--- src/rtl/read_port_arbiter.sv ---
// read_port_arbiter
// Round-robin arbiter that shares one FIFO read port among NUM_REQ requesters.
// A grant lasts for up to BURST_MAX reads. It ends early when the granted
// requester drops req or the FIFO runs empty. Every grant is followed by one
// idle cycle. Read data is returned to the granted requester one cycle after
// each read, along with a one-hot rvalid strobe.
// Optional feature: define RD_ARB_STATS_EN to add the saturating 16-bit
// rd_count output, which counts all FIFO reads since reset.
module read_port_arbiter #(
  parameter int NUM_REQ    = 4,
  parameter int BURST_MAX  = 4,
  parameter int DATA_WIDTH = 8
) (
  input  logic                  clk_read,
  input  logic                  reset_n,
  input  logic [NUM_REQ-1:0]    req,
  input  logic                  fifo_empty,
  input  logic [DATA_WIDTH-1:0] fifo_rdata,
  output logic                  fifo_req_read,
  output logic [NUM_REQ-1:0]    grant,
  output logic [NUM_REQ-1:0]    rvalid,
  output logic [DATA_WIDTH-1:0] rdata,
`ifdef RD_ARB_STATS_EN
  output logic [15:0]           rd_count,
`endif
  output logic                  busy
);

  localparam int                 IDXW      = $clog2(NUM_REQ);
  localparam logic [3:0]         LAST_READ = 4'(BURST_MAX - 1);
  localparam logic [IDXW-1:0]    RST_IDX   = IDXW'(NUM_REQ - 1);
  localparam logic [NUM_REQ-1:0] ONE_HOT0  = {{(NUM_REQ-1){1'b0}}, 1'b1};

  typedef enum logic [0:0] {
    IDLE  = 1'b0,
    BURST = 1'b1
  } state_e;

  state_e              state_q, state_d;
  logic [NUM_REQ-1:0]  grant_q, grant_d;
  logic [NUM_REQ-1:0]  rvalid_q, rvalid_d;
  logic [IDXW-1:0]     last_idx_q, last_idx_d;
  logic [3:0]          burst_cnt_q, burst_cnt_d;
  logic [IDXW-1:0]     sel_s;
  logic                rd_s;

  // Find the first asserted request, searching upward from last+1 and
  // wrapping past NUM_REQ-1 back to 0.
  function automatic logic [IDXW-1:0] rr_pick(input logic [IDXW-1:0] last,
                                              input logic [NUM_REQ-1:0] r);
    logic [IDXW-1:0] pick;
    logic [IDXW-1:0] ci;
    logic            found;
    int              cand;
    pick  = last;
    found = 1'b0;
    for (int i = 1; i <= NUM_REQ; i++) begin
      cand = (int'(last) + i) % NUM_REQ;
      ci   = IDXW'(cand);
      if (!found && r[ci]) begin
        found = 1'b1;
        pick  = ci;
      end else begin
        found = found;
      end
    end
    return pick;
  endfunction

  // Next-state logic: arbitration in IDLE, read issue and burst termination in BURST.
  always_comb begin
    state_d     = state_q;
    grant_d     = grant_q;
    last_idx_d  = last_idx_q;
    burst_cnt_d = burst_cnt_q;
    rvalid_d    = '0;
    rd_s        = 1'b0;
    sel_s       = rr_pick(last_idx_q, req);
    case (state_q)
      IDLE: begin
        if ((|req) && !fifo_empty) begin
          state_d     = BURST;
          grant_d     = ONE_HOT0 << sel_s;
          last_idx_d  = sel_s;
          burst_cnt_d = 4'd0;
        end else begin
          state_d = IDLE;
          grant_d = '0;
        end
      end
      BURST: begin
        rd_s = req[last_idx_q] & ~fifo_empty;
        if (rd_s) begin
          burst_cnt_d = burst_cnt_q + 4'd1;
          rvalid_d    = ONE_HOT0 << last_idx_q;
        end else begin
          burst_cnt_d = burst_cnt_q;
        end
        if ((rd_s && (burst_cnt_q == LAST_READ)) || !req[last_idx_q] || fifo_empty) begin
          state_d = IDLE;
          grant_d = '0;
        end else begin
          state_d = BURST;
        end
      end
      default: begin
        state_d = IDLE;
        grant_d = '0;
      end
    endcase
  end

  // State and output registers; reset drops any pending rvalid.
  always_ff @(posedge clk_read or negedge reset_n) begin
    if (!reset_n) begin
      state_q     <= IDLE;
      grant_q     <= '0;
      rvalid_q    <= '0;
      last_idx_q  <= RST_IDX;
      burst_cnt_q <= 4'd0;
    end else begin
      state_q     <= state_d;
      grant_q     <= grant_d;
      rvalid_q    <= rvalid_d;
      last_idx_q  <= last_idx_d;
      burst_cnt_q <= burst_cnt_d;
    end
  end

  assign fifo_req_read = rd_s;
  assign grant         = grant_q;
  assign rvalid        = rvalid_q;
  assign rdata         = fifo_rdata;
  assign busy          = (state_q == BURST);

`ifdef RD_ARB_STATS_EN
  logic [15:0] rd_count_q, rd_count_d;

  // Count reads, holding at all-ones instead of wrapping.
  always_comb begin
    if (rd_s && (rd_count_q != 16'hFFFF)) begin
      rd_count_d = rd_count_q + 16'd1;
    end else begin
      rd_count_d = rd_count_q;
    end
  end

  // Read-count register.
  always_ff @(posedge clk_read or negedge reset_n) begin
    if (!reset_n) begin
      rd_count_q <= 16'd0;
    end else begin
      rd_count_q <= rd_count_d;
    end
  end

  assign rd_count = rd_count_q;
`endif

endmodule

--- config.mk ---
export PLATFORM = asap7
export DESIGN_NAME = read_port_arbiter
export DESIGN_NICKNAME = d
export VERILOG_FILES = /design/src/rtl/read_port_arbiter.sv
export SDC_FILE = /design/constraint.sdc
export NUM_CORES = 1
export LEC_CHECK = 0
export BUFFER_PORTS_ARGS = -buffer_cell BUFx2_ASAP7_75t_R
export CORE_UTILIZATION = 54
export CORNER = TC
export DETAILED_ROUTE_END_ITERATION = 8
export HOLD_SLACK_MARGIN = 12.0
export PLACE_DENSITY = 0.92
export SYNTH_ARGS = -nofsm -noshare
export SYNTH_HDL_FRONTEND = slang
export SYNTH_SLANG_ARGS = --single-unit
--- constraint.sdc ---
# times in ps, capacitances in fF
create_clock -name clk_read -period 375 [get_ports clk_read]
set_input_delay 37.5 -clock clk_read [delete_from_list [all_inputs] [get_ports clk_read]]
set_output_delay 37.5 -clock clk_read [all_outputs]
set_load 2 [all_outputs]
==> run_results.csv, run 1 <==
group,metric,value,unit
outcome,status,"completed",
cells_and_area,nets,138,
clock_tree,cts_resized,0,
floorplanning,num_rows,17,
clock_tree,cts_buffers,3,
worst_setup_path,cp.required,338,ps
synth,yosys-top-cells-count,"INVx1 (17), DFFASRHQNx1 (15), BUFx2 (9)",
clock_tree,htree_num_levels,1,
sta,report.final.slew_viol_count,0,
clock_tree,cts.path.max_buffers,2,
detailed_routing,drtIter0Drc,22,
synth,synth_seq_area_share,45.24,%
power,power_frac_comb,44.8,%
worst_setup_path,cp-start-kind,"register",
floorplanning,io-pin-count,33,
placed_design,gp_congestion,0.4996,
power,power.share.switching,42.31,%
worst_setup_path,cp_top_family,"flip-flops",
global_route,grt_pass1_vias,844,
synth,yosysWarnings,1,
synth,synth.avg_cell_area,0.1337,um2
job,maxCapViolCount,0,
detailed_routing,drtPass1Iterations,2,
cells_and_area,finalNonFillerCells,156,
sta,setup_viol,0,
synth,yosys.cell_types.count,29,
synth,ys_ff_latch,15,
synth,netlist_area,12.57,um2
cells_and_area,syn_to_final_growth,20.30,%
synth,synth_comb_area_leader,"compound AO/OA/AOI/OAI gates",
synth,yosysTopAreaCell,"DFFASRHQNx1",
floorplanning,dieArea,46.57,um2
sta,tns,0,ps
detailed_routing,wire_per_inst,1.378,um
sta,slew-limit-headroom,75.65,%
clock_tree,cts_hold_buf,4,
synth,yosys-top-cells-area,"DFFASRHQNx1 (45%), INVx1 (5.9%), BUFx2 (5.2%), AND3x1 (4.9%), AO21x1 (4.9%)",
detailed_routing,via_per_inst,5.744,
worst_setup_path,critical_path_buf_inv_count,2,
hold_path,hold_class,"primary input to register",
detailed_routing,routed_wl,215,um
synth,synth-compound-area-share,20.65,%
synth,synth_simple_gate_area_share,20.30,%
worst_setup_path,crit_type,"register to primary output",
global_route,grt_usage,6.089,%
sta,clock_skew,3.034,ps
synth,async_flop_share,100.0,%
clock_tree,clkTransAtPathRegs,25,ps
cells_and_area,utilization,69.32,%
synth,syn_inst,94,
clock_tree,postCtsSetupBuffers,0,
cells_and_area,antenna_cells,0,
worst_setup_path,slowest_stage,"DFFASRHQNx1",
sta,finalCritPeriodShare,82.36,%
sta,post-route-min-period,308.9,ps
power,ir_worst_vdd,0.003622,V
synth,synth-adder-area-share,0,%
power,power.density,10580,nW/um2
clock_tree,clk_latency,42,ps
sta,hold_viol,0,
global_route,grt_pass1_wl,349,um
sta,fmax,3.238,GHz
clock_tree,cts_tree,"built",
power,leakage,9.907,nW
floorplanning,start_util,57.62,%
synth,synth_xor_area_share,0,%
power,power_frac_clock,15.6,%
floorplanning,die_x,6.824,um
worst_setup_path,end_kind,"primary output",
worst_setup_path,slowest_delay,92,ps
synth,synth_ff_type,"DFFASRHQNx1",
power,p_int,0.09231,mW
global_route,grt_max_degree,16,
floorplanning,die_height,6.824,um
detailed_routing,ant_nets,0,
placed_design,dp_cells,148,
sta,rsz0062_at_grt,"false",
sta,fin_hold_ws,16.36,ps
synth,yosysMostFrequentCell,"INVx1",
worst_setup_path,path_cells,"AND2x2 -> AO21x1 -> AOI22x1 -> INVx4 -> BUFx2",
global_route,grt_overflow,0,
worst_setup_path,cp.arrival,271,ps
detailed_routing,drc,0,
floorplanning,core-area,21.81,um2
detailed_routing,vias,896,
power,p_seq_share,39.6,%
worst_setup_path,rrSetupSlack,117,ps
cells_and_area,drive_above_1_share,34.43,%
synth,yosys.area.top_type_share,45.24,%
clock_tree,cts_sinks,15,
clock_tree,root_buffer,"BUFx2",
worst_setup_path,path_max_fanout,9,
placed_design,hpwl,170.9,um
placed_design,port_buffers,16,
power,switchingPower,0.06769,mW
sta,worst_pin_slew,77.92,ps
-- state kept, by name (all words and copies together) (netlist names) --
name         flops
rvalid           4
last_idx_q       2
burst_cnt_q      4
grant            4
busy             1
-- layer usage --
metal  wire length (um)  global-route usage, %  vias to the layer above
M7                    0                      0                        -
M6                    0                      0                        0
M5                   15                  3.220                        0
M4                   37                  3.146                       23
M3                   96                  12.20                       70
M2                   66                  11.51                      463
M1                    -                      -                      340
-- power groups by stage --
stage	registers (mW)	clock network, mW	logic, mW
after CTS	0.0631	0.0256	0.0715
after detailed placement	0.0641	0	0.0707
after global placement	0.0638	0	0.0695
after global routing	0.0640	0.0270	0.0750
after floorplan	0.0591	0	0.0672
final	0.0633	0.0250	0.0717
-- per-stage QoR --
step,worst slack (ps),instance area [um2],power (mW)
6_report,66.15,15.12,0.1600
5_1_grt,58.64,15.12,0.1659
4_1_cts,67.45,15.12,0.1603
3_5_place_dp,119.1,14.54,0.1348
3_3_place_gp,122.2,14.54,0.1333
2_1_floorplan,141.4,13.18,0.1264
-- worst paths after layout --
check                                          startpoint                         end  cells after the start
worst min register to register       grant[1]$_DFFE_PN0P_        grant[1]$_DFFE_PN0P_                      1
worst min-delay path                               req[0]         rvalid[0]$_DFF_PN0_                      2
worst max-delay path            last_idx_q[0]$_DFFE_PN1P_               fifo_req_read                      5
min in group asynchronous                         reset_n         rvalid[1]$_DFF_PN0_                      3
worst max register to register  last_idx_q[0]$_DFFE_PN1P_        grant[2]$_DFFE_PN0P_                      5
max in group asynchronous                         reset_n  burst_cnt_q[0]$_DFFE_PN0P_                      4
-- cells in the final DEF (no fill, tap or decap), types with 2 or more instances in the layout --
cell type and instances:
BUFx2 24, INVx1 17, DFFASRHQNx1 15, TIEHIx1 15, AO21x1 7, AND3x1 7
AND2x2 5, NOR2x1 4, OAI22x1 4, OA21x2 3, OR3x1 2, NAND2x1 2
AO21x2 2
-- area by class of cell --
cell class              instances  area, um2
clock buffers                   4     0.2916
flip-flops and latches         15      5.686
repair buffers                 20      1.458
well taps                      34     0.9914
fillers                       109      6.692
tie cells                      15     0.6561
multi-input cells              49      5.147
inverters                      19     0.8894
-- cells by family after synthesis --
group	count (synthesis)
simple gates	27
buf+inv	29
other cells	1
flops	15
compound gates	22
-- worst reg2reg max path, stage delays in order, from the launching register on --
cell,delay (ps)
DFFASRHQNx1,92
INVx2,29
AO22x1,34
AOI221x1,37
INVx1,28
OAI22x1,20
Note: power is estimated with default switching activity, not from simulation.
==> run 2, diff against run 1 <==
--- a/config.mk
+++ b/config.mk
@@ -6,11 +6,11 @@
 export NUM_CORES = 1
 export LEC_CHECK = 0
 export BUFFER_PORTS_ARGS = -buffer_cell BUFx2_ASAP7_75t_R
-export CORE_UTILIZATION = 54
+export CORE_UTILIZATION = 45
 export CORNER = TC
 export DETAILED_ROUTE_END_ITERATION = 8
 export HOLD_SLACK_MARGIN = 12.0
-export PLACE_DENSITY = 0.92
+export PLACE_DENSITY = 0.83
 export SYNTH_ARGS = -nofsm -noshare
 export SYNTH_HDL_FRONTEND = slang
 export SYNTH_SLANG_ARGS = --single-unit
==> constraint.sdc (replaced) <==
# times in ps, capacitances in fF
create_clock -name clk_read -period 280 [get_ports clk_read]
set_input_delay 28 -clock clk_read [delete_from_list [all_inputs] [get_ports clk_read]]
set_output_delay 28 -clock clk_read [all_outputs]
set_load 2 [all_outputs]
==> run 2 against run 1 <==
Net effect: die area is 14% higher; sequential power rose by 25%; clock power increased by 35%; hold slack better by 2.6 ps; sequential share of layout area fell by 1.3 points; final cell count grew 5.8%; critical path depth stayed put; power increased by 39%; clock-buffer cell count stayed put; sequential cell count stayed put; largest power group unchanged.
==> run_results.csv, run 2 (synthesis results as in run 1) <==
group,metric,value,unit
clock_tree,clkTransAtPathRegs,26,ps
detailed_routing,via_per_inst,5.436,
floorplanning,die_x,7.284,um
cells_and_area,layout_commonest_cell,"BUFx2",
sta,finalCritPeriodShare,96.41,%
placed_design,hpwl,178.8,um
sta,tns,0,ps
detailed_routing,drc,0,
detailed_routing,routed_wl,228,um
sta,hold_viol,0,
global_route,grt_usage,5.872,%
power,power.density,14230,nW/um2
sta,worst_pin_slew,77.51,ps
cells_and_area,antenna_cells,0,
clock_tree,clk_latency,43,ps
clock_tree,cts_resized,0,
sta,post-route-min-period,269.9,ps
floorplanning,die_height,7.284,um
worst_setup_path,end_kind,"primary output",
sta,setup_viol,0,
sta,rsz0062_at_grt,"false",
clock_tree,cts_tree,"built",
placed_design,dp_cells,153,
placed_design,port_buffers,16,
detailed_routing,drtPass1Iterations,2,
detailed_routing,wire_per_inst,1.382,um
cells_and_area,nets,143,
sta,clock_skew,2.986,ps
clock_tree,cts_sinks,15,
hold_path,hold_class,"primary input to async pin",
worst_setup_path,crit_type,"register to primary output",
global_route,grt_overflow,0,
clock_tree,cts_buffers,3,
detailed_routing,ant_nets,0,
cells_and_area,num-fill-cells,145,
cells_and_area,finalNonFillerCells,165,
worst_setup_path,path_max_fanout,5,
floorplanning,dieArea,53.06,um2
cells_and_area,utilization,58.22,%
global_route,grt_pass1_wl,382,um
cells_and_area,drive_above_1_share,37.01,%
detailed_routing,drtIter0Drc,7,
power,leakage,10.43,nW
sta,fmax,3.705,GHz
detailed_routing,vias,897,
sta,slew-limit-headroom,75.78,%
sta,report.final.slew_viol_count,0,
floorplanning,io-pin-count,33,
clock_tree,htree_num_levels,1,
global_route,grt_pass1_vias,857,
job,maxCapViolCount,0,
worst_setup_path,cp.arrival,242,ps
power,ir_worst_vdd,0.004850,V
floorplanning,start_util,46.77,%
clock_tree,cts.path.max_buffers,2,
outcome,status,"completed",
cells_and_area,multi_input_area,5.147,um2
global_route,grt_max_degree,16,
worst_setup_path,cp.required,252,ps
placed_design,gp_congestion,0.4815,
floorplanning,core-area,26.87,um2
worst_setup_path,cp-start-kind,"register",
cells_and_area,syn_to_final_growth,24.48,%
cells_and_area,final_cell_mix,"BUFx2 (26), INVx1 (17), DFFASRHQNx1 (15), TIEHIx1 (15)",
floorplanning,num_rows,19,
clock_tree,root_buffer,"BUFx2",
cells_and_area,seq_area,5.686,um2
==> run 2: cell types whose count changed in the layout (fill, tap and decap cells not counted) <==
cell / change
BUFx2: +2
BUFx3: +3
==> run 2: repair_timing <==
item / CTS / global route
setup buffers: 1 / 1
endpoints found under the setup margin: 1 / 1
hold buffers: 6 / 0
hold endpoints to repair: 19 / 0
pin swaps: 0 / 1
==> run 2: layout make-up <==
type | instances | share of cell area, %
Inverter | 19 | 5.685
Tie cell | 15 | 4.194
Tap cell | 38 | 7.083
Timing Repair Buffer | 25 | 11.93
Clock buffer | 4 | 1.864
Sequential cell | 15 | 36.35
Multi-Input combinational cell | 49 | 32.90
==> run 2: final timing paths <==
path                                           startpoint                        end  slack [ps]  cells past startpoint
worst max register to register  last_idx_q[1]$_DFFE_PN1P_  last_idx_q[1]$_DFFE_PN1P_          34                      6
max in group asynchronous                         reset_n  last_idx_q[1]$_DFFE_PN1P_         217                      3
worst min-delay path                              reset_n        rvalid[1]$_DFF_PN0_          19                      3
min in group clk_read                              req[2]        rvalid[2]$_DFF_PN0_          20                      3
worst max-delay path            last_idx_q[0]$_DFFE_PN1P_              fifo_req_read          10                      5
worst min register to register       grant[2]$_DFFE_PN0P_       grant[2]$_DFFE_PN0P_          57                      1
==> run 2: layer usage <==
| layer | vias to the layer above | wire length [um] | global-route usage [%] |
|---|---|---|---|
| M1 | 350 | - | - |
| M2 | 460 | 70 | 11.28 |
| M3 | 52 | 109 | 11.59 |
| M4 | 33 | 30 | 2.843 |
| M5 | 2 | 17 | 3.156 |
| M6 | 0 | 0 | 0.2488 |
| M7 | - | 0 | 0 |
==> run 2: worst max-delay path, stage by stage, from the launching register on <==
cell and delay, ps:
DFFASRHQNx1 74, AND2x2 30, AO21x1 24, AOI22x1 30, INVx4 15, BUFx2 25
==> run 2: report_power, final <==
part / total, mW / internal (mW) / switching (mW) / leakage, nW
Combinational: 0.109 / 0.0502 / 0.0593 / 7.87
Sequential: 0.0793 / 0.0653 / 0.0140 / 2.28
Clock: 0.0338 / 0.0145 / 0.0193 / 0.273
Total: 0.223 / 0.130 / 0.0926 / 10.4
==> run 2: per-stage QoR <==
stage / total power [mW] / setup WS, ps / hold WS [ps] / area, um2
after floorplan: 0.1692 / 46.37 / 1.332 / 13.18
after global placement: 0.1819 / 42.74 / 37.12 / 14.74
after detailed placement: 0.1836 / 34.53 / 37.95 / 14.74
after CTS: 0.2219 / 2.318 / 16.55 / 15.56
after global routing: 0.2313 / 0.5209 / 18.11 / 15.64
final: 0.2226 / 10.06 / 18.92 / 15.64
==> run 3, diff against run 2 <==
==> constraint.sdc (replaced) <==
# times in ps, capacitances in fF
create_clock -name clk_read -period 280 [get_ports clk_read]
set_input_delay 0 -clock clk_read [delete_from_list [all_inputs] [get_ports clk_read]]
set_output_delay 0 -clock clk_read [all_outputs]
set_load 2 [all_outputs]
==> run 3 against run 2 <==
Net effect: clock skew shrank 0.18 ps; die area is the same; final cell count grew 10%; combinational power is essentially flat; sequential power grew 2%.
==> run_results.csv, run 3 (synthesis results as in run 1) <==
group,metric,value,unit
outcome,status,"completed",
sta,clock_skew,2.803,ps
cells_and_area,utilization,62.72,%
detailed_routing,routed_wl,256,um
clock_tree,cts_buffers,3,
clock_tree,root_buffer,"BUFx2",
hold_path,hp-start,"fifo_rdata[7]",
sta,slew-limit-headroom,75.85,%
clock_tree,cts_tree,"built",
worst_setup_path,cp.arrival,257,ps
cells_and_area,antenna_cells,0,
sta,fin_hold_ws,17.11,ps
power,p_seq_share,36.0,%
cells_and_area,syn_to_final_growth,34.11,%
worst_setup_path,reg2reg_from,"last_idx_q[1]$_DFFE_PN1P_",
power,leakage,11.68,nW
global_route,grt_usage,6.651,%
detailed_routing,via_per_inst,5.522,
worst_setup_path,reg2reg_depth,6,
global_route,grt_overflow,0,
power,power.density,13350,nW/um2
cells_and_area,postLayoutCellArea,16.85,um2
global_route,grt_pass1_wl,437,um
power,power_frac_clock,15.0,%
hold_path,hold_class,"primary input to primary output",
worst_setup_path,slowest_delay,77,ps
worst_setup_path,path_max_fanout,7,
cells_and_area,finalNonFillerCells,182,
sta,fin_ws,23.32,ps
floorplanning,die_height,7.284,um
worst_setup_path,critical_path_buf_inv_count,3,
hold_path,min_to,"rdata[7]",
sta,finalCritPeriodShare,91.67,%
clock_tree,clk_latency,43,ps
global_route,grt_pass1_vias,1020,
floorplanning,core-area,26.87,um2
clock_tree,htree_num_levels,1,
detailed_routing,highest_layer,"M5",
sta,setup_viol,0,
floorplanning,start_util,46.77,%
sta,report.final.slew_viol_count,0,
detailed_routing,drtIter0Drc,12,
job,maxCapViolCount,0,
clock_tree,cts_sinks,15,
worst_setup_path,startpoint,"last_idx_q[1]$_DFFE_PN1P_",
placed_design,dp_cells,153,
floorplanning,io-pin-count,33,
power,ir_worst_vdd,0.004970,V
placed_design,preCtsSetupSlack,34.53,ps
cells_and_area,final_cell_mix,"BUFx2 (45), INVx1 (17), DFFASRHQNx1 (15), TIEHIx1 (15)",
clock_tree,clkTransAtPathRegs,26,ps
placed_design,port_buffers,16,
detailed_routing,wl_m4,27,um
power,switchingPower,0.09484,mW
sta,post-route-min-period,256.7,ps
detailed_routing,wl_m3,132,um
detailed_routing,vias,1005,
power,power.total,0.2249,mW
detailed_routing,wl_m2,76,um
sta,tns,0,ps
floorplanning,dieArea,53.06,um2
placed_design,placed_area,14.74,um2
worst_setup_path,cp_top_family,"flip-flops",
worst_setup_path,cp-start-kind,"register",
clock_tree,cts.path.max_buffers,2,
detailed_routing,ant_nets,0,
worst_setup_path,reg2reg_to,"burst_cnt_q[2]$_DFFE_PN0P_",
worst_setup_path,crit_type,"register to primary output",
placed_design,hpwl,178.8,um
power,power_frac_comb,49.0,%
power,p_int,0.1301,mW
worst_setup_path,cp.required,280,ps
worst_setup_path,path_cells,"INVx1 -> AND2x2 -> AOI22x1 -> INVx4 -> BUFx2",
clock_tree,cts_resized,0,
clock_tree,postCtsSetupBuffers,0,
sta,rsz0062_at_grt,"false",
worst_setup_path,rrSetupSlack,28,ps
worst_setup_path,slowest_stage,"DFFASRHQNx1",
sta,hold_viol,0,
cells_and_area,nets,160,
global_route,grt_max_degree,16,
cells_and_area,layout_commonest_cell,"BUFx2",
clock_tree,cts_hold_buf,25,
sta,fmax,3.896,GHz
placed_design,gp_congestion,0.4815,
floorplanning,num_rows,19,
power,power.share.switching,42.16,%
floorplanning,die_x,7.284,um
detailed_routing,drtPass1Iterations,2,
worst_setup_path,end_kind,"primary output",
worst_setup_path,crit_cells,5,
hold_path,holdPathStages,1,
cells_and_area,drive_above_1_share,44.44,%
sta,worst_pin_slew,77.28,ps
detailed_routing,drc,0,
detailed_routing,wire_per_inst,1.407,um
run 3: area by class of cell:
cell class                 instances  area [um2]
inverter                          19      0.8894
timing repair buffer              42       3.076
fill                             135       10.02
tie                               15      0.6561
tap                               38       1.108
clock buffer                       4      0.2916
sequential                        15       5.686
multi-input combinational         49       5.147
run 3: power by group through the flow:
stage          clock network, mW  logic (mW)  registers [mW]
6_report                  0.0338       0.110          0.0810
5_1_grt                   0.0357       0.115          0.0822
4_1_cts                   0.0348       0.109          0.0810
3_5_place_dp                   0       0.101          0.0822
3_3_place_gp                   0       0.100          0.0817
2_1_floorplan                  0      0.0900          0.0792
run 3: worst max path at each step:
| stage | slack [ps] | endpoint |
|---|---|---|
| final | 23 | fifo_req_read |
| after detailed placement | 35 | burst_cnt_q[2]$_DFFE_PN0P_ |
| after floorplan | 46 | burst_cnt_q[3]$_DFFE_PN0P_ |
| after CTS | 23 | fifo_req_read |
| after global routing | 14 | fifo_req_read |
| after global placement | 43 | last_idx_q[1]$_DFFE_PN1P_ |
run 3: layer usage:
layer / vias to the layer above / track usage, %
M1: 384 / -
M2: 514 / 12.02
M3: 80 / 14.18
M4: 27 / 2.681
M5: 0 / 3.738
M6: 0 / 0
M7: - / 0
